===== config.mk =====
export PLATFORM = asap7
export DESIGN_NAME = acc_processor_param
export DESIGN_NICKNAME = d
export VERILOG_FILES = /design/src/rtl/acc_processor_param.sv
export SDC_FILE = /design/constraint.sdc
export NUM_CORES = 1
export LEC_CHECK = 0
export ABC_AREA = 1
export ABC_CLOCK_PERIOD_IN_PS = 507
export BUFFER_PORTS_ARGS = -buffer_cell BUFx3_ASAP7_75t_R
export CAP_MARGIN = 20
export CORE_MARGIN = 1
export CORE_UTILIZATION = 50
export CORNER = BC
export CTS_CLUSTER_DIAMETER = 5
export DETAILED_ROUTE_END_ITERATION = 8
export PLACE_DENSITY = 0.71
export SYNTH_ARGS = -nofsm -noshare
export SYNTH_HDL_FRONTEND = slang
export SYNTH_SLANG_ARGS = --single-unit

===== constraint.sdc =====
# times in ps, capacitances in fF
create_clock -name clk -period 507 [get_ports clk]
set_input_delay 101.4 -clock clk [delete_from_list [all_inputs] [get_ports clk]]
set_output_delay 101.4 -clock clk [all_outputs]
set_load 10 [all_outputs]

===== src/rtl/acc_processor_param.sv =====
// Parametrised multi-cycle accumulator CPU: FETCH/EXEC per instruction, flags, conditional jumps,
// a valid/ready output port that stalls the core, and a HALT state left only through reset.
module acc_processor_param #(
  parameter int DATA_W  = 8,
  parameter int REG_NUM = 4,
  parameter int PC_W    = 5,
  parameter int INSTR_W = 4 + DATA_W
) (
  input  logic                       clk,
  input  logic                       rst_ext,
  input  logic                       en,
  output logic [PC_W-1:0]            prog_addr,
  input  logic [INSTR_W-1:0]         prog_data,
  output logic [DATA_W-1:0]          out_data,
  output logic                       out_valid,
  input  logic                       out_ready,
  output logic                       halted,
  output logic                       illegal,
  input  logic [$clog2(REG_NUM)-1:0] dbg_reg_sel,
  output logic [DATA_W-1:0]          reg_dbg,
  output logic [DATA_W-1:0]          acu_dbg,
  output logic [PC_W-1:0]            pc_dbg,
  output logic [1:0]                 flags_dbg,
  output logic [1:0]                 state_dbg
);

  localparam int RI_W = $clog2(REG_NUM);

  typedef enum logic [1:0] {
    FETCH    = 2'd0,
    EXEC     = 2'd1,
    OUT_WAIT = 2'd2,
    HALT     = 2'd3
  } state_t;

  state_t              state, state_nxt;
  logic [PC_W-1:0]     pc, pc_nxt;
  logic [DATA_W-1:0]   acu, acu_nxt;
  logic [INSTR_W-1:0]  ir, ir_nxt;
  logic [DATA_W-1:0]   regs [REG_NUM];
  logic                zero, zero_nxt, carry, carry_nxt;
  logic [DATA_W-1:0]   out_data_nxt;
  logic                out_valid_nxt, halted_nxt, illegal_nxt;
  logic                reg_we, set_zero;

  logic [3:0]          opcode;
  logic [DATA_W-1:0]   operand;
  logic [RI_W-1:0]     ridx;
  logic [DATA_W-1:0]   rval;
  logic [DATA_W:0]     sum, diff;

  assign opcode  = ir[INSTR_W-1 -: 4];
  assign operand = ir[DATA_W-1:0];
  assign ridx    = operand[RI_W-1:0];
  assign rval    = regs[ridx];
  // The extra top bit carries out of ADD and the borrow out of SUB.
  assign sum     = {1'b0, acu} + {1'b0, rval};
  assign diff    = {1'b0, acu} - {1'b0, rval};

  always_comb begin
    state_nxt     = state;
    pc_nxt        = pc;
    acu_nxt       = acu;
    ir_nxt        = ir;
    zero_nxt      = zero;
    carry_nxt     = carry;
    out_data_nxt  = out_data;
    out_valid_nxt = out_valid;
    halted_nxt    = halted;
    illegal_nxt   = illegal;
    reg_we        = 1'b0;
    set_zero      = 1'b0;
    case (state)
      FETCH: begin
        ir_nxt    = prog_data;
        state_nxt = EXEC;
      end
      EXEC: begin
        state_nxt = FETCH;
        pc_nxt    = pc + 1'b1;
        case (opcode)
          4'h1: begin acu_nxt = operand;     set_zero = 1'b1; end
          4'h2: begin acu_nxt = rval;        set_zero = 1'b1; end
          4'h3: reg_we = 1'b1;
          4'h4: begin {carry_nxt, acu_nxt} = sum;  set_zero = 1'b1; end
          4'h5: begin {carry_nxt, acu_nxt} = diff; set_zero = 1'b1; end
          4'h6: begin acu_nxt = acu & rval;  set_zero = 1'b1; end
          4'h7: begin acu_nxt = acu | rval;  set_zero = 1'b1; end
          4'h8: begin acu_nxt = acu ^ rval;  set_zero = 1'b1; end
          4'h9: begin acu_nxt = ~acu;        set_zero = 1'b1; end
          4'hA: pc_nxt = operand[PC_W-1:0];
          4'hB: if (zero)  pc_nxt = operand[PC_W-1:0];
          4'hC: if (carry) pc_nxt = operand[PC_W-1:0];
          4'hD: begin
            out_data_nxt  = acu;
            out_valid_nxt = 1'b1;
            pc_nxt        = pc;
            state_nxt     = OUT_WAIT;
          end
          4'hE: begin
            halted_nxt = 1'b1;
            pc_nxt     = pc;
            state_nxt  = HALT;
          end
          4'hF: begin
            illegal_nxt = 1'b1;
            halted_nxt  = 1'b1;
            pc_nxt      = pc;
            state_nxt   = HALT;
          end
          default: ;
        endcase
        if (set_zero) zero_nxt = (acu_nxt == '0);
      end
      OUT_WAIT: begin
        // PC only advances once the consumer has taken the word.
        if (out_ready) begin
          out_valid_nxt = 1'b0;
          pc_nxt        = pc + 1'b1;
          state_nxt     = FETCH;
        end
      end
      HALT: ;
      default: state_nxt = FETCH;
    endcase
  end

  always_ff @(posedge clk or posedge rst_ext) begin
    if (rst_ext)  state <= FETCH;
    else if (en)  state <= state_nxt;
  end

  always_ff @(posedge clk or posedge rst_ext) begin
    if (rst_ext) begin
      pc        <= '0;
      acu       <= '0;
      ir        <= '0;
      zero      <= 1'b1;
      carry     <= 1'b0;
      out_data  <= '0;
      out_valid <= 1'b0;
      halted    <= 1'b0;
      illegal   <= 1'b0;
    end else if (en) begin
      pc        <= pc_nxt;
      acu       <= acu_nxt;
      ir        <= ir_nxt;
      zero      <= zero_nxt;
      carry     <= carry_nxt;
      out_data  <= out_data_nxt;
      out_valid <= out_valid_nxt;
      halted    <= halted_nxt;
      illegal   <= illegal_nxt;
    end
  end

  always_ff @(posedge clk or posedge rst_ext) begin
    if (rst_ext) begin
      for (int i = 0; i < REG_NUM; i++) regs[i] <= '0;
    end else if (en && reg_we) begin
      regs[ridx] <= acu;
    end
  end

  assign prog_addr = pc;
  assign reg_dbg   = regs[dbg_reg_sel];
  assign acu_dbg   = acu;
  assign pc_dbg    = pc;
  assign flags_dbg = {carry, zero};
  assign state_dbg = state;

endmodule


===== asap7_excerpts/config.mk =====
# Some lines of asap7/config.mk
# A value set with ?= is a default, which the design's own settings replace.
export DONT_USE_CELLS          = *x1p*_ASAP7* *xp*_ASAP7*
export DONT_USE_CELLS          += SDF* ICG*
export IO_PLACER_H             ?= M4
export IO_PLACER_V             ?= M5
export MIN_ROUTING_LAYER       ?= M2
export MIN_CLK_ROUTING_LAYER   ?= M4
export MAX_ROUTING_LAYER       ?= M7

===== asap7_excerpts/tech.lef =====
# Some lines of asap7/lef/asap7_tech_1x_201209.lef
LAYER M1
  TYPE ROUTING ;
  DIRECTION VERTICAL ;
  PITCH 0.036 ;
  WIDTH 0.018 ;
END M1
LAYER M2
  TYPE ROUTING ;
  DIRECTION HORIZONTAL ;
  WIDTH 0.018 ;
  PITCH 0.045 0.036 ;
END M2
LAYER M3
  TYPE ROUTING ;
  DIRECTION VERTICAL ;
  PITCH 0.036 ;
  WIDTH 0.018 ;
END M3
LAYER M4
  TYPE ROUTING ;
  DIRECTION HORIZONTAL ;
  PITCH 0.048 ;
  WIDTH 0.024 ;
END M4
LAYER M5
  TYPE ROUTING ;
  DIRECTION VERTICAL ;
  PITCH 0.048 ;
  WIDTH 0.024 ;
END M5
LAYER M6
  TYPE ROUTING ;
  DIRECTION HORIZONTAL ;
  PITCH 0.064 ;
  WIDTH 0.032 ;
END M6
LAYER M7
  TYPE ROUTING ;
  DIRECTION VERTICAL ;
  PITCH 0.064 ;
  WIDTH 0.032 ;
  TYPE ROUTING ;
  DIRECTION VERTICAL ;
END M7
# Some lines of asap7/lef/asap7sc7p5t_28_R_1x_220121a.lef
SITE asap7sc7p5t
  CLASS CORE ;
  SIZE 0.054 BY 0.270 ;
END asap7sc7p5t

===== asap7_excerpts/setRC.tcl =====
# Some lines of asap7/setRC.tcl
# Resistance in kohm and capacitance in fF, per um of wire. Final timing uses extracted values instead.
set_layer_rc -layer M2 -resistance 4.62311E-02 -capacitance 1.84542E-01
set_layer_rc -layer M3 -resistance 3.63251E-02 -capacitance 1.53955E-01
set_layer_rc -layer M4 -resistance 2.03083E-02 -capacitance 1.89434E-01
set_layer_rc -layer M5 -resistance 1.93005E-02 -capacitance 1.71593E-01
set_layer_rc -layer M6 -resistance 1.18619E-02 -capacitance 1.76146E-01
set_layer_rc -layer M7 -resistance 1.25311E-02 -capacitance 1.47030E-01
set_wire_rc -signal -resistance 3.23151E-02 -capacitance 1.73323E-01
set_wire_rc -clock -resistance 5.13971E-02 -capacitance 1.44549E-01

===== asap7_excerpts/cells.lib =====
/* Excerpt of the cell library that the flow read, with its values unchanged. Cells: for some kinds
   of gate, the type with the most total area after synthesis of run 1. It also covers part of the
   worst setup path after layout of run 1. Some of that path's arcs have their delay table, with
   only the index points near the path's slews and loads. Where several tables fit an arc's edges,
   the slowest sets its delay; tables that set no delay on this path are left out. Further tables
   are examples, with their first few index points only. All files have the units and conditions of
   the first. Other cells, attributes and tables are omitted. */
/* asap7/lib/NLDM/asap7sc7p5t_AO_RVT_FF_nldm_211120.lib.gz */
library (asap7sc7p5t_AO_RVT_FF_nldm_211120) {
  delay_model : table_lookup;
  capacitive_load_unit (1,ff);
  leakage_power_unit : "1pW";
  time_unit : "1ps";
  voltage_unit : "1V";
  nom_temperature : 0;
  nom_voltage : 0.77;
  operating_conditions (PVT_0P77V_0C) {
    process : 1;
    temperature : 0;
    voltage : 0.77;
  }
  lu_table_template (delay_template_7x7_x1) {
    variable_1 : input_net_transition;
    variable_2 : total_output_net_capacitance;
  }
  cell (AO21x1_ASAP7_75t_R) {
    area : 0.08748;
    leakage_power () {
      value : 82.0151;
    }
    pin (Y) {
      direction : output;
      function : "(A1 * A2) + (B)";
      max_capacitance : 46.08;
    }
    pin (A1) {
      direction : input;
      capacitance : 0.620008;
      rise_capacitance : 0.620008;
      fall_capacitance : 0.611597;
    }
    pin (A2) {
      direction : input;
      capacitance : 0.634173;
      rise_capacitance : 0.634173;
      fall_capacitance : 0.634001;
    }
    pin (B) {
      direction : input;
      capacitance : 0.634463;
      rise_capacitance : 0.626818;
      fall_capacitance : 0.634463;
    }
  }
  cell (AOI22x1_ASAP7_75t_R) {
    area : 0.1458;
    pin (Y) {
      direction : output;
      function : "(!A1 * !B1) + (!A1 * !B2) + (!A2 * !B1) + (!A2 * !B2)";
      max_capacitance : 46.08;
      timing () {
        related_pin : "B1";
        timing_sense : negative_unate;
        timing_type : combinational;
        when : "(!A1 * A2 * B2)";
        cell_rise (delay_template_7x7_x1) {
          index_1 ("10, 20, 40");
          index_2 ("1.44, 2.88, 5.76");
          values ( \
            "12.4419, 16.1565, 23.4843", \
            "14.7445, 18.5666, 25.919", \
            "18.2002, 22.6703, 30.6027" \
          );
        }
      }
    }
    pin (A1) {
      direction : input;
      capacitance : 1.19891;
      rise_capacitance : 1.19891;
      fall_capacitance : 1.18192;
    }
    pin (A2) {
      direction : input;
      capacitance : 1.33496;
      rise_capacitance : 1.33496;
      fall_capacitance : 1.33453;
    }
    pin (B1) {
      direction : input;
      capacitance : 1.10319;
      rise_capacitance : 1.10246;
      fall_capacitance : 1.10319;
    }
    pin (B2) {
      direction : input;
      capacitance : 1.24856;
      rise_capacitance : 1.23395;
      fall_capacitance : 1.24856;
    }
  }
}
/* asap7/lib/NLDM/asap7sc7p5t_INVBUF_RVT_FF_nldm_220122.lib.gz */
library (asap7sc7p5t_INVBUF_RVT_FF_nldm_211120) {
  lu_table_template (delay_template_7x7_x1) {
    variable_1 : input_net_transition;
    variable_2 : total_output_net_capacitance;
  }
  cell (INVx1_ASAP7_75t_R) {
    area : 0.04374;
    pin (Y) {
      direction : output;
      function : "!A";
      max_capacitance : 46.08;
      timing () {
        related_pin : "A";
        timing_sense : negative_unate;
        timing_type : combinational;
        cell_fall (delay_template_7x7_x1) {
          index_1 ("20, 40");
          index_2 ("0.72, 1.44, 2.88");
          values ( \
            "7.4414, 10.1602, 14.3589", \
            "9.35102, 13.0167, 18.6943" \
          );
        }
      }
    }
    pin (A) {
      direction : input;
      capacitance : 0.683716;
      rise_capacitance : 0.683678;
      fall_capacitance : 0.683716;
    }
  }
}
/* asap7/lib/NLDM/asap7sc7p5t_OA_RVT_FF_nldm_211120.lib.gz */
library (asap7sc7p5t_OA_RVT_FF_nldm_211120) {
  lu_table_template (delay_template_7x7_x1) {
    variable_1 : input_net_transition;
    variable_2 : total_output_net_capacitance;
  }
  cell (OAI21x1_ASAP7_75t_R) {
    area : 0.11664;
    pin (Y) {
      direction : output;
      function : "(!A1 * !A2) + (!B)";
      max_capacitance : 46.08;
      timing () {
        related_pin : "A2";
        timing_sense : negative_unate;
        timing_type : combinational;
        cell_rise (delay_template_7x7_x1) {
          index_1 ("10, 20");
          index_2 ("0.72, 1.44");
          values ( \
            "8.79694, 10.7015", \
            "10.6223, 12.7978" \
          );
        }
      }
    }
    pin (A1) {
      direction : input;
      capacitance : 1.23921;
      rise_capacitance : 1.23921;
      fall_capacitance : 1.22492;
    }
    pin (A2) {
      direction : input;
      capacitance : 1.07892;
      rise_capacitance : 1.07761;
      fall_capacitance : 1.07892;
    }
    pin (B) {
      direction : input;
      capacitance : 1.37889;
      rise_capacitance : 1.37827;
      fall_capacitance : 1.37889;
    }
  }
}
/* asap7/lib/NLDM/asap7sc7p5t_SIMPLE_RVT_FF_nldm_211120.lib.gz */
library (asap7sc7p5t_SIMPLE_RVT_FF_nldm_250407) {
  lu_table_template (delay_template_7x7) {
    variable_1 : input_net_transition;
    variable_2 : total_output_net_capacitance;
  }
  power_lut_template (power_template_7x7) {
    variable_1 : input_transition_time;
    variable_2 : total_output_net_capacitance;
  }
  cell (NAND2x1_ASAP7_75t_R) {
    area : 0.08748;
    cell_leakage_power : 73.0228;
    leakage_power () {
      value : 73.0228;
    }
    pin (Y) {
      direction : output;
      function : "(!A) + (!B)";
      max_capacitance : 46.08;
      timing () {
        related_pin : "A";
        timing_sense : negative_unate;
        timing_type : combinational;
        cell_fall (delay_template_7x7) {
          index_1 ("10, 20");
          index_2 ("1.44, 2.88, 5.76");
          values ( \
            "8.19198, 11.166, 17.006", \
            "9.55224, 12.9468, 19.0134" \
          );
        }
      }
    }
    pin (A) {
      direction : input;
      capacitance : 1.07898;
      rise_capacitance : 1.07898;
      fall_capacitance : 1.04531;
    }
    pin (B) {
      direction : input;
      capacitance : 1.08055;
      rise_capacitance : 1.07894;
      fall_capacitance : 1.08055;
    }
  }
  cell (NOR2x1_ASAP7_75t_R) {
    area : 0.08748;
    cell_leakage_power : 45.8729;
    leakage_power () {
      value : 45.8729;
    }
    pin (Y) {
      direction : output;
      function : "(!A * !B)";
      max_capacitance : 46.08;
      timing () {
        related_pin : "B";
        timing_sense : negative_unate;
        timing_type : combinational;
        cell_rise (delay_template_7x7) {
          index_1 ("5, 10, 20");
          index_2 ("0.72, 1.44, 2.88, 5.76");
          values ( \
            "5.97304, 7.93538, 11.7201, 19.1487", \
            "7.35075, 9.4301, 13.2457, 20.7021", \
            "9.11875, 11.9025, 16.3684, 23.8618" \
          );
        }
      }
      internal_power () {
        related_pin : "B";
        rise_power (power_template_7x7) {
          index_1 ("5, 10, 20");
          index_2 ("0.72, 1.44, 2.88");
          values ( \
            "0.582777, 0.596245, 0.607077", \
            "0.567803, 0.578972, 0.593691", \
            "0.565157, 0.570824, 0.580211" \
          );
        }
      }
    }
    pin (A) {
      direction : input;
      capacitance : 1.08944;
      rise_capacitance : 1.05275;
      fall_capacitance : 1.08944;
    }
    pin (B) {
      direction : input;
      capacitance : 1.10419;
      rise_capacitance : 1.10419;
      fall_capacitance : 1.10223;
    }
  }
}
/* asap7/lib/NLDM/asap7sc7p5t_SEQ_RVT_FF_nldm_220123.lib */
library (asap7sc7p5t_SEQ_RVT_FF_nldm_220123) {
  lu_table_template (delay_template_7x7) {
    variable_1 : input_net_transition;
    variable_2 : total_output_net_capacitance;
  }
  power_lut_template (passive_power_template_7x1) {
    variable_1 : input_transition_time;
  }
  cell (DFFASRHQNx1_ASAP7_75t_R) {
    area : 0.37908;
    leakage_power () {
      value : 190.671;
    }
    pin (QN) {
      direction : output;
      function : "IQN";
      max_capacitance : 46.08;
      timing () {
        related_pin : "CLK";
        timing_sense : non_unate;
        timing_type : rising_edge;
        cell_fall (delay_template_7x7) {
          index_1 ("5, 10, 20");
          index_2 ("11.52, 23.04, 46.08");
          values ( \
            "71.9257, 99.6584, 153.253", \
            "73.4601, 101.169, 154.744", \
            "76.2625, 103.966, 157.508" \
          );
        }
      }
    }
    pin (CLK) {
      direction : input;
      capacitance : 0.503152;
      rise_capacitance : 0.503152;
      fall_capacitance : 0.502958;
      internal_power () {
        when : "(!D * !RESETN * !SETN * !QN)";
        rise_power (passive_power_template_7x1) {
          index_1 ("5, 10");
          values ( \
            "0.3345, 0.32966" \
          );
        }
      }
    }
    pin (D) {
      direction : input;
      capacitance : 0.623429;
      rise_capacitance : 0.623429;
      fall_capacitance : 0.620511;
    }
    pin (RESETN) {
      direction : input;
      capacitance : 0.802909;
      rise_capacitance : 0.802909;
      fall_capacitance : 0.800303;
    }
    pin (SETN) {
      direction : input;
      capacitance : 1.16446;
      rise_capacitance : 1.16211;
      fall_capacitance : 1.16446;
    }
    ff (IQN,IQNN) {
      clear : "!SETN";
      clocked_on : "CLK";
      next_state : "!D";
      preset : "!RESETN";
    }
  }
}

* Cells and area after synthesis of run 1, for the excerpt's cell types
** Cells by type
- DFFASRHQNx1 :: count 72, area of all instances 27.294 um^2
- NOR2x1 :: count 116, area of all instances 10.148 um^2
- AO21x1 :: count 89, area of all instances 7.786 um^2
- NAND2x1 :: count 80, area of all instances 6.998 um^2
- OAI21x1 :: count 47, area of all instances 5.482 um^2
- INVx1 :: count 89, area of all instances 3.893 um^2
- AOI22x1 :: count 10, area of all instances 1.458 um^2
- types not in the excerpt (34) :: count 195, area of all instances 22.686 um^2
- all cells :: count 698, area of all instances 85.745 um^2

* Worst setup path after layout of run 1, arc by arc
With extracted wires. A load is pins plus wire; the timer also models wire resistance, so a delay can differ from the table's value at that load.
** Launch
- Path type :: flip-flop to flip-flop
- Clock arrival at the launching flip-flop :: 47.5 ps
** Arcs
- DFFASRHQNx1 :: pins CLK -> QN, edges rise -> fall, input wire delay 0.0 ps, input transition 18.0 ps, fanout 13, output load 20.64 fF, arc delay 95.6 ps, output arrival 143.1 ps
- INVx6 :: pins A -> Y, edges fall -> rise, input wire delay 4.4 ps, input transition 118.9 ps, fanout 9, output load 13.19 fF, arc delay 28.7 ps, output arrival 176.2 ps
- OAI21x1 :: pins B -> Y, edges rise -> fall, input wire delay 1.4 ps, input transition 38.2 ps, fanout 2, output load 2.49 fF, arc delay 17.7 ps, output arrival 195.4 ps
- NAND2x1 :: pins A -> Y, edges fall -> rise, input wire delay 0.1 ps, input transition 22.1 ps, fanout 4, output load 5.02 fF, arc delay 25.0 ps, output arrival 220.6 ps
- NAND2x1 :: pins B -> Y, edges rise -> fall, input wire delay 0.3 ps, input transition 38.3 ps, fanout 1, output load 0.73 fF, arc delay 8.9 ps, output arrival 229.8 ps
- INVx1 :: pins A -> Y, edges fall -> rise, input wire delay 0.1 ps, input transition 13.6 ps, fanout 1, output load 1.72 fF, arc delay 10.6 ps, output arrival 240.4 ps
- FAx1 :: pins CI -> CON, edges rise -> fall, input wire delay 0.0 ps, input transition 13.8 ps, fanout 1, output load 0.85 fF, arc delay 14.1 ps, output arrival 254.6 ps
- INVx1 :: pins A -> Y, edges fall -> rise, input wire delay 0.1 ps, input transition 28.3 ps, fanout 2, output load 2.99 fF, arc delay 18.5 ps, output arrival 273.1 ps
- FAx1 :: pins CI -> CON, edges rise -> fall, input wire delay 0.3 ps, input transition 24.3 ps, fanout 3, output load 3.69 fF, arc delay 29.0 ps, output arrival 302.4 ps
- FAx1 :: pins CON -> SN, edges fall -> rise, input wire delay 0.0 ps, input transition 48.7 ps, fanout 1, output load 0.85 fF, arc delay 18.6 ps, output arrival 321.0 ps
- INVx1 :: pins A -> Y, edges rise -> fall, input wire delay 0.1 ps, input transition 33.8 ps, fanout 1, output load 1.23 fF, arc delay 11.1 ps, output arrival 332.1 ps
- AOI22x1 :: pins B1 -> Y, edges fall -> rise, input wire delay 0.1 ps, input transition 13.8 ps, fanout 1, output load 1.64 fF, arc delay 13.8 ps, output arrival 346.0 ps
- NAND3x1 :: pins A -> Y, edges rise -> fall, input wire delay 0.2 ps, input transition 25.3 ps, fanout 1, output load 1.28 fF, arc delay 10.0 ps, output arrival 356.2 ps
- NOR2x1 :: pins B -> Y, edges fall -> rise, input wire delay 0.1 ps, input transition 14.3 ps, fanout 1, output load 1.17 fF, arc delay 9.6 ps, output arrival 365.9 ps
- NAND2x1 :: pins B -> Y, edges rise -> fall, input wire delay 0.1 ps, input transition 12.2 ps, fanout 2, output load 1.99 fF, arc delay 9.6 ps, output arrival 375.6 ps
- NOR2x1 :: pins A -> Y, edges fall -> rise, input wire delay 0.2 ps, input transition 13.8 ps, fanout 1, output load 1.17 fF, arc delay 10.0 ps, output arrival 385.8 ps
- NAND2x1 :: pins A -> Y, edges rise -> fall, input wire delay 0.1 ps, input transition 11.5 ps, fanout 1, output load 1.48 fF, arc delay 8.4 ps, output arrival 394.3 ps
- NOR2x1 :: pins B -> Y, edges fall -> rise, input wire delay 0.2 ps, input transition 12.9 ps, fanout 1, output load 1.75 fF, arc delay 10.9 ps, output arrival 405.4 ps
- NAND3x1 :: pins A -> Y, edges rise -> fall, input wire delay 0.2 ps, input transition 14.9 ps, fanout 1, output load 1.25 fF, arc delay 8.6 ps, output arrival 414.2 ps
- OAI21x1 :: pins A2 -> Y, edges fall -> rise, input wire delay 0.1 ps, input transition 12.2 ps, fanout 1, output load 0.79 fF, arc delay 9.4 ps, output arrival 423.7 ps
** At the end point
- Arrival :: 423.8 ps
- Required time :: 541.5 ps
- Setup slack :: 117.7 ps

==> impl.org, run 1 <==
** Status
- Result of the run :: complete, no violations

** GRT
- The total overflow left after global routing is 0.
- The number of global-route vias before repair is 5,803.
- Global-route wire length before repair :: 2.95 mm
- Overall track demand over capacity in global routing :: 0.102
- Largest net degree at the start of global routing :: 60

** Critical path
- Arrival @ worst endpoint :: 424 ps
- Data required time at the worst endpoint :: 542 ps
- Worst Setup Path Type :: reg2reg
- The worst setup path is launched from a register.
- Along the worst path, the maximum fanout reaches 13.
- Endpoint type of the worst setup path :: register

** Routing
- For this block, wires on M2 add up to 671 um.
- In this run the remaining antenna-violating nets after routing total 0.
- Remaining routing DRC violations :: 0
- Router iterations before antenna repair :: 4
- Wire length on M4 :: 169 um
- Routed via count :: 6,184
- Vias per inst :: 6.87
- M3 WL post-DR :: 955 um
- Total routed wirelength :: 1.84 mm
- Number of design-rule violations left by the first detailed-router iteration :: 143
- Average wire per cell in the routed design :: 2.04 um

** Clocking
- TritonCTS clock tree :: done
- Buffers added to address setup during post-CTS repair amount to 0.
- In this run the number of H-tree levels came out at 3.
- After clock tree synthesis, the flow added hold-fix buffers numbering 0.
- Register clock-pin slew on the reported worst setup and hold paths :: 19 ps
- Clock latency on the worst-skew pair, taken at its later pin, is 49 ps.
- Total clock buffers created by CTS :: 9
- No sink is reached through more buffers than the 2 on the longest clock path.
- Total clock sinks :: 72
- Post-cts repair resize count :: 0
- Clock root buffer :: BUFx4

** Synth
- After technology mapping, the gate count stands at 698.
- By area the synthesized netlist is led by DFFASRHQNx1 32%, NOR2x1 12%, AO21x1 9.1%.
- A synthesized cell averages 0.123 sq um.
- The largest total area in the synthesized netlist belongs to DFFASRHQNx1.
- For this run, the register share of the synthesized area comes to 0.318.
- Fraction of synthesized cell area taken by the top area cell type :: 0.318
- For this run, the number of Yosys warnings is 1.
- FF+latch count, synth :: 72
- Netlist cell types :: 41
- The cell area that synthesis handed to floorplanning was 85.7 sq um.

** Timing
- Dividing the final minimum period by the clock period gives 0.768.
- Number of setup violations in the final report :: 0
- For the pin with the worst max-slew slack, the measured transition is 204 ps.
- Derived from the worst setup path, the maximum achievable clock frequency is 2570 MHz.
- Unrepaired setup endpoints after global routing :: no
- Subtracting the final worst setup slack from the clock period gives 389 ps.
- Slew Limit Headroom :: 0.363
- The number of pins exceeding their max-slew limit in the final report was 0.
- Clock Skew :: 3.38 ps
- Final hold vios :: 0
- In the final timing run, aggregate negative setup slack is 0 ps.
- Worst setup slack after layout :: 118 ps

** Placement
- Routability-driven placement finished with a final weighted congestion of 0.598.
- Before CTS, the worst setup slack after placement is 126 ps.
- Once placement finished, the instance area stood at 92.8 sq um.
- The count of buffers added on input and output ports is 58.
- DP HPWL :: 1.42 mm

** Pwr
- Peak VDD IR :: 3400 uV
- Total power :: 1.88 mW
- The share of total power dissipated in the clock network is 0.083.
- Sequential share of power :: 0.238
- Of the total power, the share spent switching nets is 0.561.
- Dividing total power by cell area gives a power density of 19,800 mW/mm^2.
- The internal power of the cells totals 824 uW.
- Power spent charging and discharging nets :: 1.05 mW
- The share of total power dissipated in combinational logic is 0.679.
- Leakage component of the power :: 50.4 nW

** Flow run
- The tool flagged a number of max-cap violations equal to 0.

** Layout
- Number of filler instances in the final layout :: 906
- Number of diodes added for antenna fixing :: 0
- Leaving out fill and tap cells, the most frequent cell in the layout is NOR2x1.
- The top cell types in the final layout, fill and taps aside, are 116 x NOR2x1, 89 x AO21x1, 88 x INVx1, 80 x NAND2x1.
- At the end of the flow, the number of nets in the layout was 820.
- At the end of the flow the core is filled with cells to 0.559.
- In the final layout, the share of cells above drive strength 1 is 0.190.
- Compared with the post-synthesis result, the final layout area differs by 10.3%.
- After routing the design area is 94.6 sq um.

** Floorplanning
- Starting density of the core :: 0.506
- The core region is 169 sq um.
- Std-Cell Rows :: 48
- 59 I/O pins were placed.
- The floorplan step set the die height to 15.1 um.
- Die ar. :: 228 sq um
- Die outline width :: 15.1 um

** Min path
- The worst hold path belongs to the class reg2reg.
per-stage QoR:
stage / cells / hold WS, ps
2_1_floorplan: 769 / 38.2
3_3_place_gp: 884 / 39.6
3_5_place_dp: 884 / 39.5
4_1_cts: 900 / 39.6
5_1_grt: 900 / 40.8
6_report: 900 / 39.1
final cells by class:
| cell class | count | area, sq um | share of cell area |
|---|---|---|---|
| Tie cell | 72 | 3.15 | 0.0333 |
| Clock inverter | 5 | 0.437 | 0.00462 |
| Timing Repair Buffer | 60 | 5.25 | 0.0555 |
| Clock buffer | 11 | 1.33 | 0.0140 |
| Multi-Input combinational cell | 486 | 49.8 | 0.526 |
| Sequential cell | 72 | 27.3 | 0.288 |
| Inverter | 98 | 4.58 | 0.0484 |
| Tap cell | 96 | 2.80 | 0.0296 |
flip-flops by register name, indices dropped and copies added, names as in the netlist:
register	count
acu_dbg	8
pc_dbg	5
halted	1
illegal	1
out_data	8
zero	1
out_valid	1
ir	12
state_dbg	2
carry	1
regs	32
critical path: stages, from the launching register on:
cell and delay [ps]:
DFFASRHQNx1 96, INVx6 29, OAI21x1 18, NAND2x1 25, NAND2x1 9, INVx1 11
FAx1 14, INVx1 19, FAx1 48, INVx1 11, AOI22x1 14, NAND3x1 10
NOR2x1 10, NAND2x1 10, NOR2x1 10, NAND2x1 8, NOR2x1 11, NAND3x1 9
OAI21x1 9
worst paths after layout:
kind / startpoint / slack [ps] / cells past startpoint / end
max in group asynchronous: rst_ext / 330 / 3 / regs[19]
worst min register to register: out_valid / 39 / 1 / out_valid
worst min-delay path: out_valid / 39 / 1 / out_valid
worst max register to register: ir[1] / 118 / 18 / zero
worst max-delay path: ir[1] / 118 / 18 / zero
min in group asynchronous: rst_ext / 94 / 2 / regs[18]
power by group through the flow:
stage / logic [mW] / registers [mW] / clock network (mW)
2_1_floorplan: 1.23 / 0.373 / 0
4_1_cts: 1.27 / 0.446 / 0.157
3_3_place_gp: 1.26 / 0.450 / 0
5_1_grt: 1.32 / 0.453 / 0.164
3_5_place_dp: 1.27 / 0.451 / 0
6_report: 1.27 / 0.446 / 0.155
metal layers:
metal | track usage | vias up | part of all wire
M1 | - | 2362 | -
M4 | 0.0263 | 49 | 0.092
M3 | 0.217 | 369 | 0.52
M7 | 0 | - | 0
M2 | 0.228 | 3404 | 0.36
M6 | 0 | 0 | 0
M5 | 0.0217 | 0 | 0.023
cell families (layout without fill, tap and decap cells):
kind of cell / after synthesis / count (layout) / synth area share
compound gates: 215 / 215 / 0.267
xor+xnor: 6 / 6 / 0.0112
flops: 72 / 72 / 0.318
buf+inv: 139 / 174 / 0.101
simple gates: 260 / 260 / 0.292
other cells: 1 / 72 / 0.000510
fa+ha+maj: 5 / 5 / 0.0102
cell usage after synthesis, drive strengths merged:
cell type and n:
NOR2 125, AO32 1, AOI21 29, MAJ 2, OR4 4, AO22 1, AND3 10, OR3 1
BUF 41, AOI22 10, OA211 1, AND2 15, AOI211 3, NAND2 86, OAI22 7, INV 98
AND4 1, FA 3, OR2 1, OAI21 47, XOR2 6, OA21 24, OA22 2, TIEHI 1
DFFASRHQN 72, NOR3 8, NAND3 9, AO21 90
Power figures use the tool's default switching activity.
==> run 2: changes to the inputs <==
ABC_AREA = 0   (was 1)
ABC_CLOCK_PERIOD_IN_PS = 357   (was 507)
PLACE_DENSITY = 0.73   (was 0.71)
clock period = 357 ps   (was 507 ps; I/O delays follow)
==> impl.org, run 2 <==
** Status
- Result of the run :: finished, violations left
- The final reports fail on setup timing.

** Synth
- Count leader, synth :: NAND2x1
- Post-synth top area cell :: DFFASRHQNx1
- Of all flip-flops after synthesis, the portion carrying an async set or reset was 1.00.
- FF+latch count, synth :: 72
- Cell types with the largest area share after synthesis :: DFFASRHQNx1 32%, OA21x2 9.8%, NAND2x1 9.3%
- In this run the cell area of the synthesized design comes to 85.4 sq um.
- Among all flip-flop cells after synthesis, the most frequent one is DFFASRHQNx1.
- Syn. warnings :: 1
- The share of synthesized area in the top cell type comes to 0.320.
- Syn avg cell area :: 0.127 sq um
- Seq/Total Area, Yosys :: 0.320
- Gate Count Post-Synth :: 673
- In this run, distinct cell masters in the synthesized netlist total 48.
- By count the netlist is led by 91 x NAND2x1, 82 x OA21x2, 72 x DFFASRHQNx1, 64 x INVx1, 47 x BUFx2.

** Floorplanning
- Die H :: 15.1 um
- Starting density of the core :: 0.506
- Die ar. :: 227 sq um
- In this run the core area contains 48 standard-cell rows.
- The region available for standard cell placement spans 169 sq um.
- Measured along the x axis, the die boundary spans 15.1 um.
- Total I/O pin count :: 59

** Layout
- Largest registers :: regs (32), ir (12)
- Top register by number of flip-flops :: regs
- Commonest non-fill, non-tap cell in the layout :: BUFx3
- The register with the most flip-flops in the layout has 32 of them.
- Commonest cells after routing, fill and taps aside :: 92 x BUFx3, 91 x NAND2x1, 82 x OA21x2, 72 x DFFASRHQNx1, 72 x TIEHIx1
- The net count of the finished layout is 814.
- Area of the multi-input gates :: 50.1 sq um
- 0 antenna diodes ended up in the layout.
- Counting the fill cells in the layout gives 925.
- Final Instance Count excl. Fillers :: 894
- In the final layout, the share of cells above drive strength 1 is 0.388.
- From synthesis to final layout, the design area changed by 13.2%.
- Area occupied by registers :: 27.3 sq um

** GRT
- Number of global-route vias before repair :: 6,182
- Sum of overflow across all layers after global routing :: 0
- The first global-routing pass estimated 3.13 mm of wire.
- Overall track demand over capacity in global routing :: 0.108
- Entering global routing, the biggest net connects 46 pins.

** Clocking
- TritonCTS clock tree :: done
- Total clock sinks :: 72
- Total clock buffers created by CTS :: 9
- Largest buffer count on any clock path :: 2
- Post-cts repair resize count :: 0
- Clock-pin slew was measured on the worst setup and hold paths at 17 ps.
- Clock root buffer :: BUFx4
- Clock insertion delay at the later pin of the skew report :: 49 ps
- Hold bufs inserted after CTS :: 0
- CTS H-tree depth :: 3

** Placement
- After detailed placement, the design holds a cell count of 878.
- The HPWL after detailed placement is 1.54 mm.
- Buffers placed on the I/O ports in this run total 58.
- Weighted congestion at the end of routability-driven global placement :: 0.612

** Pwr
- Power spread over the standard cell area amounts to 5100 mW/mm^2.
- In this run the static leakage power is 66.7 nW.
- IR analysis of the VDD net gives a maximum drop of 1920 uV.

** Critical path
- The worst setup path is captured at a register.
- Data on the critical path is required at its endpoint by 393 ps.
- Arrival @ worst endpoint :: 398 ps
- Critical path launch point :: ir[1]
- Launching point of the worst reg2reg path :: ir[1]
- Walking the worst path, the cells encountered are BUFx6f, BUFx3, AND2x2, AO211x2, AND2x4, INVx2, FAx1, OR3x1, NAND2x1, AO32x1, NOR2x1, AND5x1, AND5x1, AND4x1, AO32x2.
- Along the worst path, the maximum fanout reaches 10.
- Slowest stage cell on the critical path :: DFFASRHQNx1
- Critical Path Max Stage Delay :: 52 ps
- Type of element launching the critical path :: register
- The critical path is of the reg2reg type.
- In this design, the critical path's most frequently occurring cell is AND5x1.

** Timing
- Setup violations remaining at the end of the flow were counted as 1.
- The number of pins exceeding their max-slew limit in the final report is 0.
- Final hold vios :: 0
- Setup repair after global routing could not meet its margin everywhere.
- In this run the tightest slew margin relative to its limit is 0.647.
- Crit share post-route :: 1.01
- On the final layout, the worst hold slack is 34.3 ps.
- At the pin with the least slew margin, the transition time is 113 ps.
- Clock Skew :: 3.40 ps
- Counting I/O delays and the setup requirement, the final critical path takes 362 ps.
- Maximum operating frequency :: 2760 MHz
- Worst setup slack after layout :: -4.89 ps

** Flow run
- Max-cap violations in this run came to 0.

** Routing
- Remaining routing DRC violations :: 0
- The detailed router placed 6,756 vias in this run.
- WL M2 :: 699 um
- Number of design-rule violations left by the first detailed-router iteration :: 260
- Vias per inst :: 7.56
- Post-route ant nets :: 0
- After detailed routing, the average wire length per cell comes to 2.20 um.
- Wire segments on M3 add up to 1.01 mm in the final route.
- Summed over all layers, the routed wires come to 1.97 mm.
- In the detailed route, the total length drawn on M4 is 207 um.
- The first TritonRoute pass finished after 4 iterations.

** Min path
- Hold wc startpoint :: prog_data[7]
- Hold Crit Class :: in2reg
-- run 2: worst max-delay path, delay by kind of cell, from the launching register on --
kind | cells | cell delay (ps)
DFF | 1 | 52
and+or+nand+nor | 8 | 142
adders and majority gates | 1 | 40
AOI/OAI and AO/OA | 3 | 63
buffers and inverters | 3 | 50
-- run 2: path summary, 6_finish.rpt --
check	slack, ps	to	cells after the start
max in group asynchronous	248	out_data[3]	3
hold reg to reg	38	halted	1
setup reg to reg	-5	zero	15
hold / removal	34	ir[7]	3
min in group asynchronous	36	pc_dbg[1]	2
setup / recovery	-5	zero	15
-- run 2: timing repair --
action,CTS,global route
setup endpoints to repair,1,1
pin swaps,7,1
setup buffers,0,0
-- run 2: cell type report --
| class | instances | area share |
|---|---|---|
| multi-input combinational | 475 | 0.518 |
| sequential | 72 | 0.282 |
| timing repair buffer | 94 | 0.0863 |
| inverter | 69 | 0.0333 |
| tie | 72 | 0.0326 |
| tap | 96 | 0.0290 |
| clock buffer | 12 | 0.0155 |
| clock inverter | 4 | 0.00317 |
-- run 2: power breakdown --
part | switching (mW) | internal (mW) | total [mW]
Clock | 0.113 | 0.110 | 0.223
Sequential | 0 | 0.224 | 0.224
Combinational | 0.0319 | 0.0142 | 0.0461
-- run 2: cell families (layout without fill, tap and decap cells) --
logic type | Yosys count | after routing | synth area share
simple gates | 236 | 236 | 0.249
compound gates | 224 | 224 | 0.308
other cells | 1 | 72 | 0.000512
buf+inv | 125 | 179 | 0.0937
xor+xnor | 9 | 9 | 0.0169
flops | 72 | 72 | 0.320
fa+ha+maj | 6 | 6 | 0.0118
-- run 2: metrics by stage --
stage | TNS (ps) | total power, mW | worst slack [ps] | area (sq um) | utilization
6_report | -4.89 | 0.493 | -4.89 | 96.7 | 0.573
5_1_grt | -15.1 | 0.507 | -15.1 | 96.7 | 0.573
4_1_cts | -8.21 | 0.495 | -8.21 | 96.7 | 0.573
3_5_place_dp | -9.11 | 0.276 | -9.11 | 94.9 | 0.562
3_3_place_gp | -3.82 | 0.276 | -3.82 | 94.9 | 0.562
2_1_floorplan | -32.5 | 0.265 | -32.5 | 88.5 | -
-- run 2: routing by layer --
metal | up-vias | track usage | share of wire
M4 | 58 | 0.0231 | 0.11
M6 | 0 | 0 | 0
M2 | 3722 | 0.248 | 0.35
M3 | 492 | 0.222 | 0.51
M5 | 0 | 0.0288 | 0.029
M7 | - | 0 | 0
M1 | 2484 | - | -
==> run 3: changes to the inputs <==
ABC_CLOCK_PERIOD_IN_PS = 420   (was 357)
PLACE_DENSITY = 0.71   (was 0.73)
clock period = 420 ps   (was 357 ps; I/O delays follow)
==> impl.org, run 3 (synthesis gave the netlist of run 2 again) <==
** Layout
- Relative to the synthesized area, the layout overhead comes to 11.0%.
- Number of diodes added for antenna fixing :: 0
- Top register by number of flip-flops :: regs
- The library cells used most frequently in the layout, excluding fill and tap cells, are 91 x NAND2x1, 82 x OA21x2, 72 x DFFASRHQNx1, 72 x TIEHIx1, 72 x BUFx3.
- Fraction of layout cells with a size suffix above 1 :: 0.373
- Commonest non-fill, non-tap cell in the layout :: NAND2x1
- Max reg flops :: 32
- Nets@finish :: 794
- The layout has 934 filler cells.
- Largest registers :: regs (32), ir (12)

** Pwr
- Cell-internal power :: 292 uW
- Sequential share of power :: 0.464
- Power spent charging and discharging nets :: 119 uW
- Proportion of power drawn by the clock network :: 0.440
- The share of total power dissipated in combinational logic is 0.096.
- Peak VDD IR :: 1610 uV
- PD cells :: 4330 mW/mm^2
- The completed layout was analyzed and its total power is 411 uW.
- Of the total power, the share spent switching nets is 0.290.
- Leakage component of the power :: 64.2 nW

** Critical path
- Data required time at the worst endpoint :: 454 ps
- Kind of cell with the highest combined delay on the critical path :: simple AND/OR/NAND/NOR gates
- On the critical path, the stage with the largest delay is an instance of DFFASRHQNx1.
- Cells along the critical path :: BUFx6f, NAND2x1, OA211x2, OR2x2, FAx1, INVx1, FAx1, OR3x1, NAND2x1, AO32x1, NOR2x1, AND5x1, AND5x1, AND4x1, AO32x2
- Arrival @ worst endpoint :: 438 ps
- Critical Path Max Stage Delay :: 55 ps
- Critical Path Fanout Max :: 18
- Worst Setup Path Type :: reg2reg
- STA classifies the critical path endpoint as a register.
- STA classifies the critical path startpoint as a register.
- Critical path buffers and inverters :: 2

** Timing
- Slew Limit Headroom :: 0.643
- Final hold vios :: 0
- At the pin with the least slew margin, the transition time is 114 ps.
- Crit share post-route :: 0.963
- Adding up every negative setup slack in the final design gives 0 ps.
- Derived from the worst setup path, the maximum achievable clock frequency is 2470 MHz.
- The worst path meets setup with 15.6 ps of slack.
- Subtracting the final worst setup slack from the clock period gives 404 ps.
- Unrepaired setup endpoints after global routing :: no
- The number of pins exceeding their max-slew limit in the final report is 0.
- Number of setup violations in the final report :: 0
- For the final database, setup skew stands at 4.76 ps.

** Routing
- Number of design-rule violations left by the first detailed-router iteration :: 181
- WL M2 :: 718 um
- Dividing the detail-routed via count by the number of cells gives 7.64.
- Routed via count :: 6,678
- After detailed routing, the average wire length per cell comes to 2.28 um.
- Remaining routing DRC violations :: 0
- Router iterations before antenna repair :: 4
- Detailed routing placed a total of 207 um of wire on M4.
- Total routed wirelength :: 2.00 mm
- The detail route stage leaves a number of antenna-violating nets equal to 0.
- Detailed routing placed a total of 1.02 mm of wire on M3.

** Clocking
- The number of hold buffers added after CTS was 0.
- In this run the deepest clock path goes through 2 buffers.
- Post-CTS setup-driven buffer insertion count :: 0
- TritonCTS clock tree :: done
- Gates resized during post-CTS repair numbered 0.
- Register clock-pin slew on the reported worst setup and hold paths :: 19 ps
- The tree built by TritonCTS fans out to 72 sinks.
- Total clock buffers created by CTS :: 9
- CTS H-tree depth :: 3
- Clock insertion delay at the later pin of the skew report :: 49 ps
- Clock root buffer :: BUFx4

** Floorplanning
- Total I/O pin count :: 59
- Std-Cell Rows :: 48
- Die outline width :: 15.1 um
- The floorplan step defined a core boundary enclosing 169 sq um.
- Die ar. :: 227 sq um
- In this run the vertical extent of the chip is 15.1 um.
- For this configuration, the core starts out at a cell density of 0.506.

** GRT
- Global-route wire length before repair :: 3.12 mm
- Sum of overflow across all layers after global routing :: 0
- The number of global-route vias before repair is 6,029.
- Overall track demand over capacity in global routing :: 0.108
- Entering global routing, the biggest net connects 50 pins.

** Placement
- The congestion estimate from routability-driven global placement came to 0.592.
- Post-placement setup slack :: 19.1 ps
- Port bufs :: 58
- Detailed placement ended at an HPWL of 1.52 mm.

** Flow run
- The tool flagged a number of max-cap violations equal to 0.

** Status
- Result of the run :: complete, no violations

** Min path
- Hold Crit Class :: reg2reg
run 3: cell types whose count changed in the layout (fill, tap and decap cells not counted):
| cell | delta |
|---|---|
| INVx4 | -1 |
| BUFx3 | -20 |
| BUFx8 | -1 |
| BUFx2 | +3 |
| INVx3 | -1 |
run 3: layout make-up:
type | count | area [sq um] | share of cell area
timing repair buffer | 74 | 6.59 | 0.0695
inverter | 69 | 3.22 | 0.0340
tie | 72 | 3.15 | 0.0332
multi-input combinational | 475 | 50.1 | 0.528
clock buffer | 14 | 1.55 | 0.0163
clock inverter | 2 | 0.146 | 0.00154
tap | 96 | 2.80 | 0.0295
sequential | 72 | 27.3 | 0.288
run 3: worst paths after layout:
kind                       startpoint  slack [ps]          to  depth (start not counted)
max reg2reg                     ir[1]          16        zero                         15
max                             ir[1]          16        zero                         15
max in group asynchronous     rst_ext         296  acu_dbg[5]                          3
min                            halted          38      halted                          1
min reg2reg                    halted          38      halted                          1
min in group asynchronous     rst_ext          46   pc_dbg[3]                          2
run 3: routing by layer:
layer | track usage | share of wire
M2 | 0.250 | 0.36
M3 | 0.224 | 0.51
M4 | 0.0223 | 0.10
M5 | 0.0274 | 0.027
M6 | 0 | 0
M7 | 0 | 0
run 3: power by group through the flow:
stage          clock network (mW)  logic [mW]  registers, mW
4_1_cts                     0.183      0.0392          0.191
3_5_place_dp                    0      0.0391          0.196
5_1_grt                     0.192      0.0412          0.190
3_3_place_gp                    0      0.0389          0.196
2_1_floorplan                   0      0.0275          0.197
6_report                    0.181      0.0393          0.191
run 3: metrics by stage:
| step | utilization | hold slack (ps) | cell area (sq um) | cells |
|---|---|---|---|---|
| after floorplan | - | 35.9 | 88.5 | 744 |
| after global placement | 0.552 | 37.2 | 93.0 | 857 |
| after detailed placement | 0.552 | 37.7 | 93.0 | 857 |
| after CTS | 0.562 | 37.9 | 94.7 | 873 |
| after global routing | 0.562 | 40.0 | 94.8 | 874 |
| final | 0.562 | 37.7 | 94.8 | 874 |
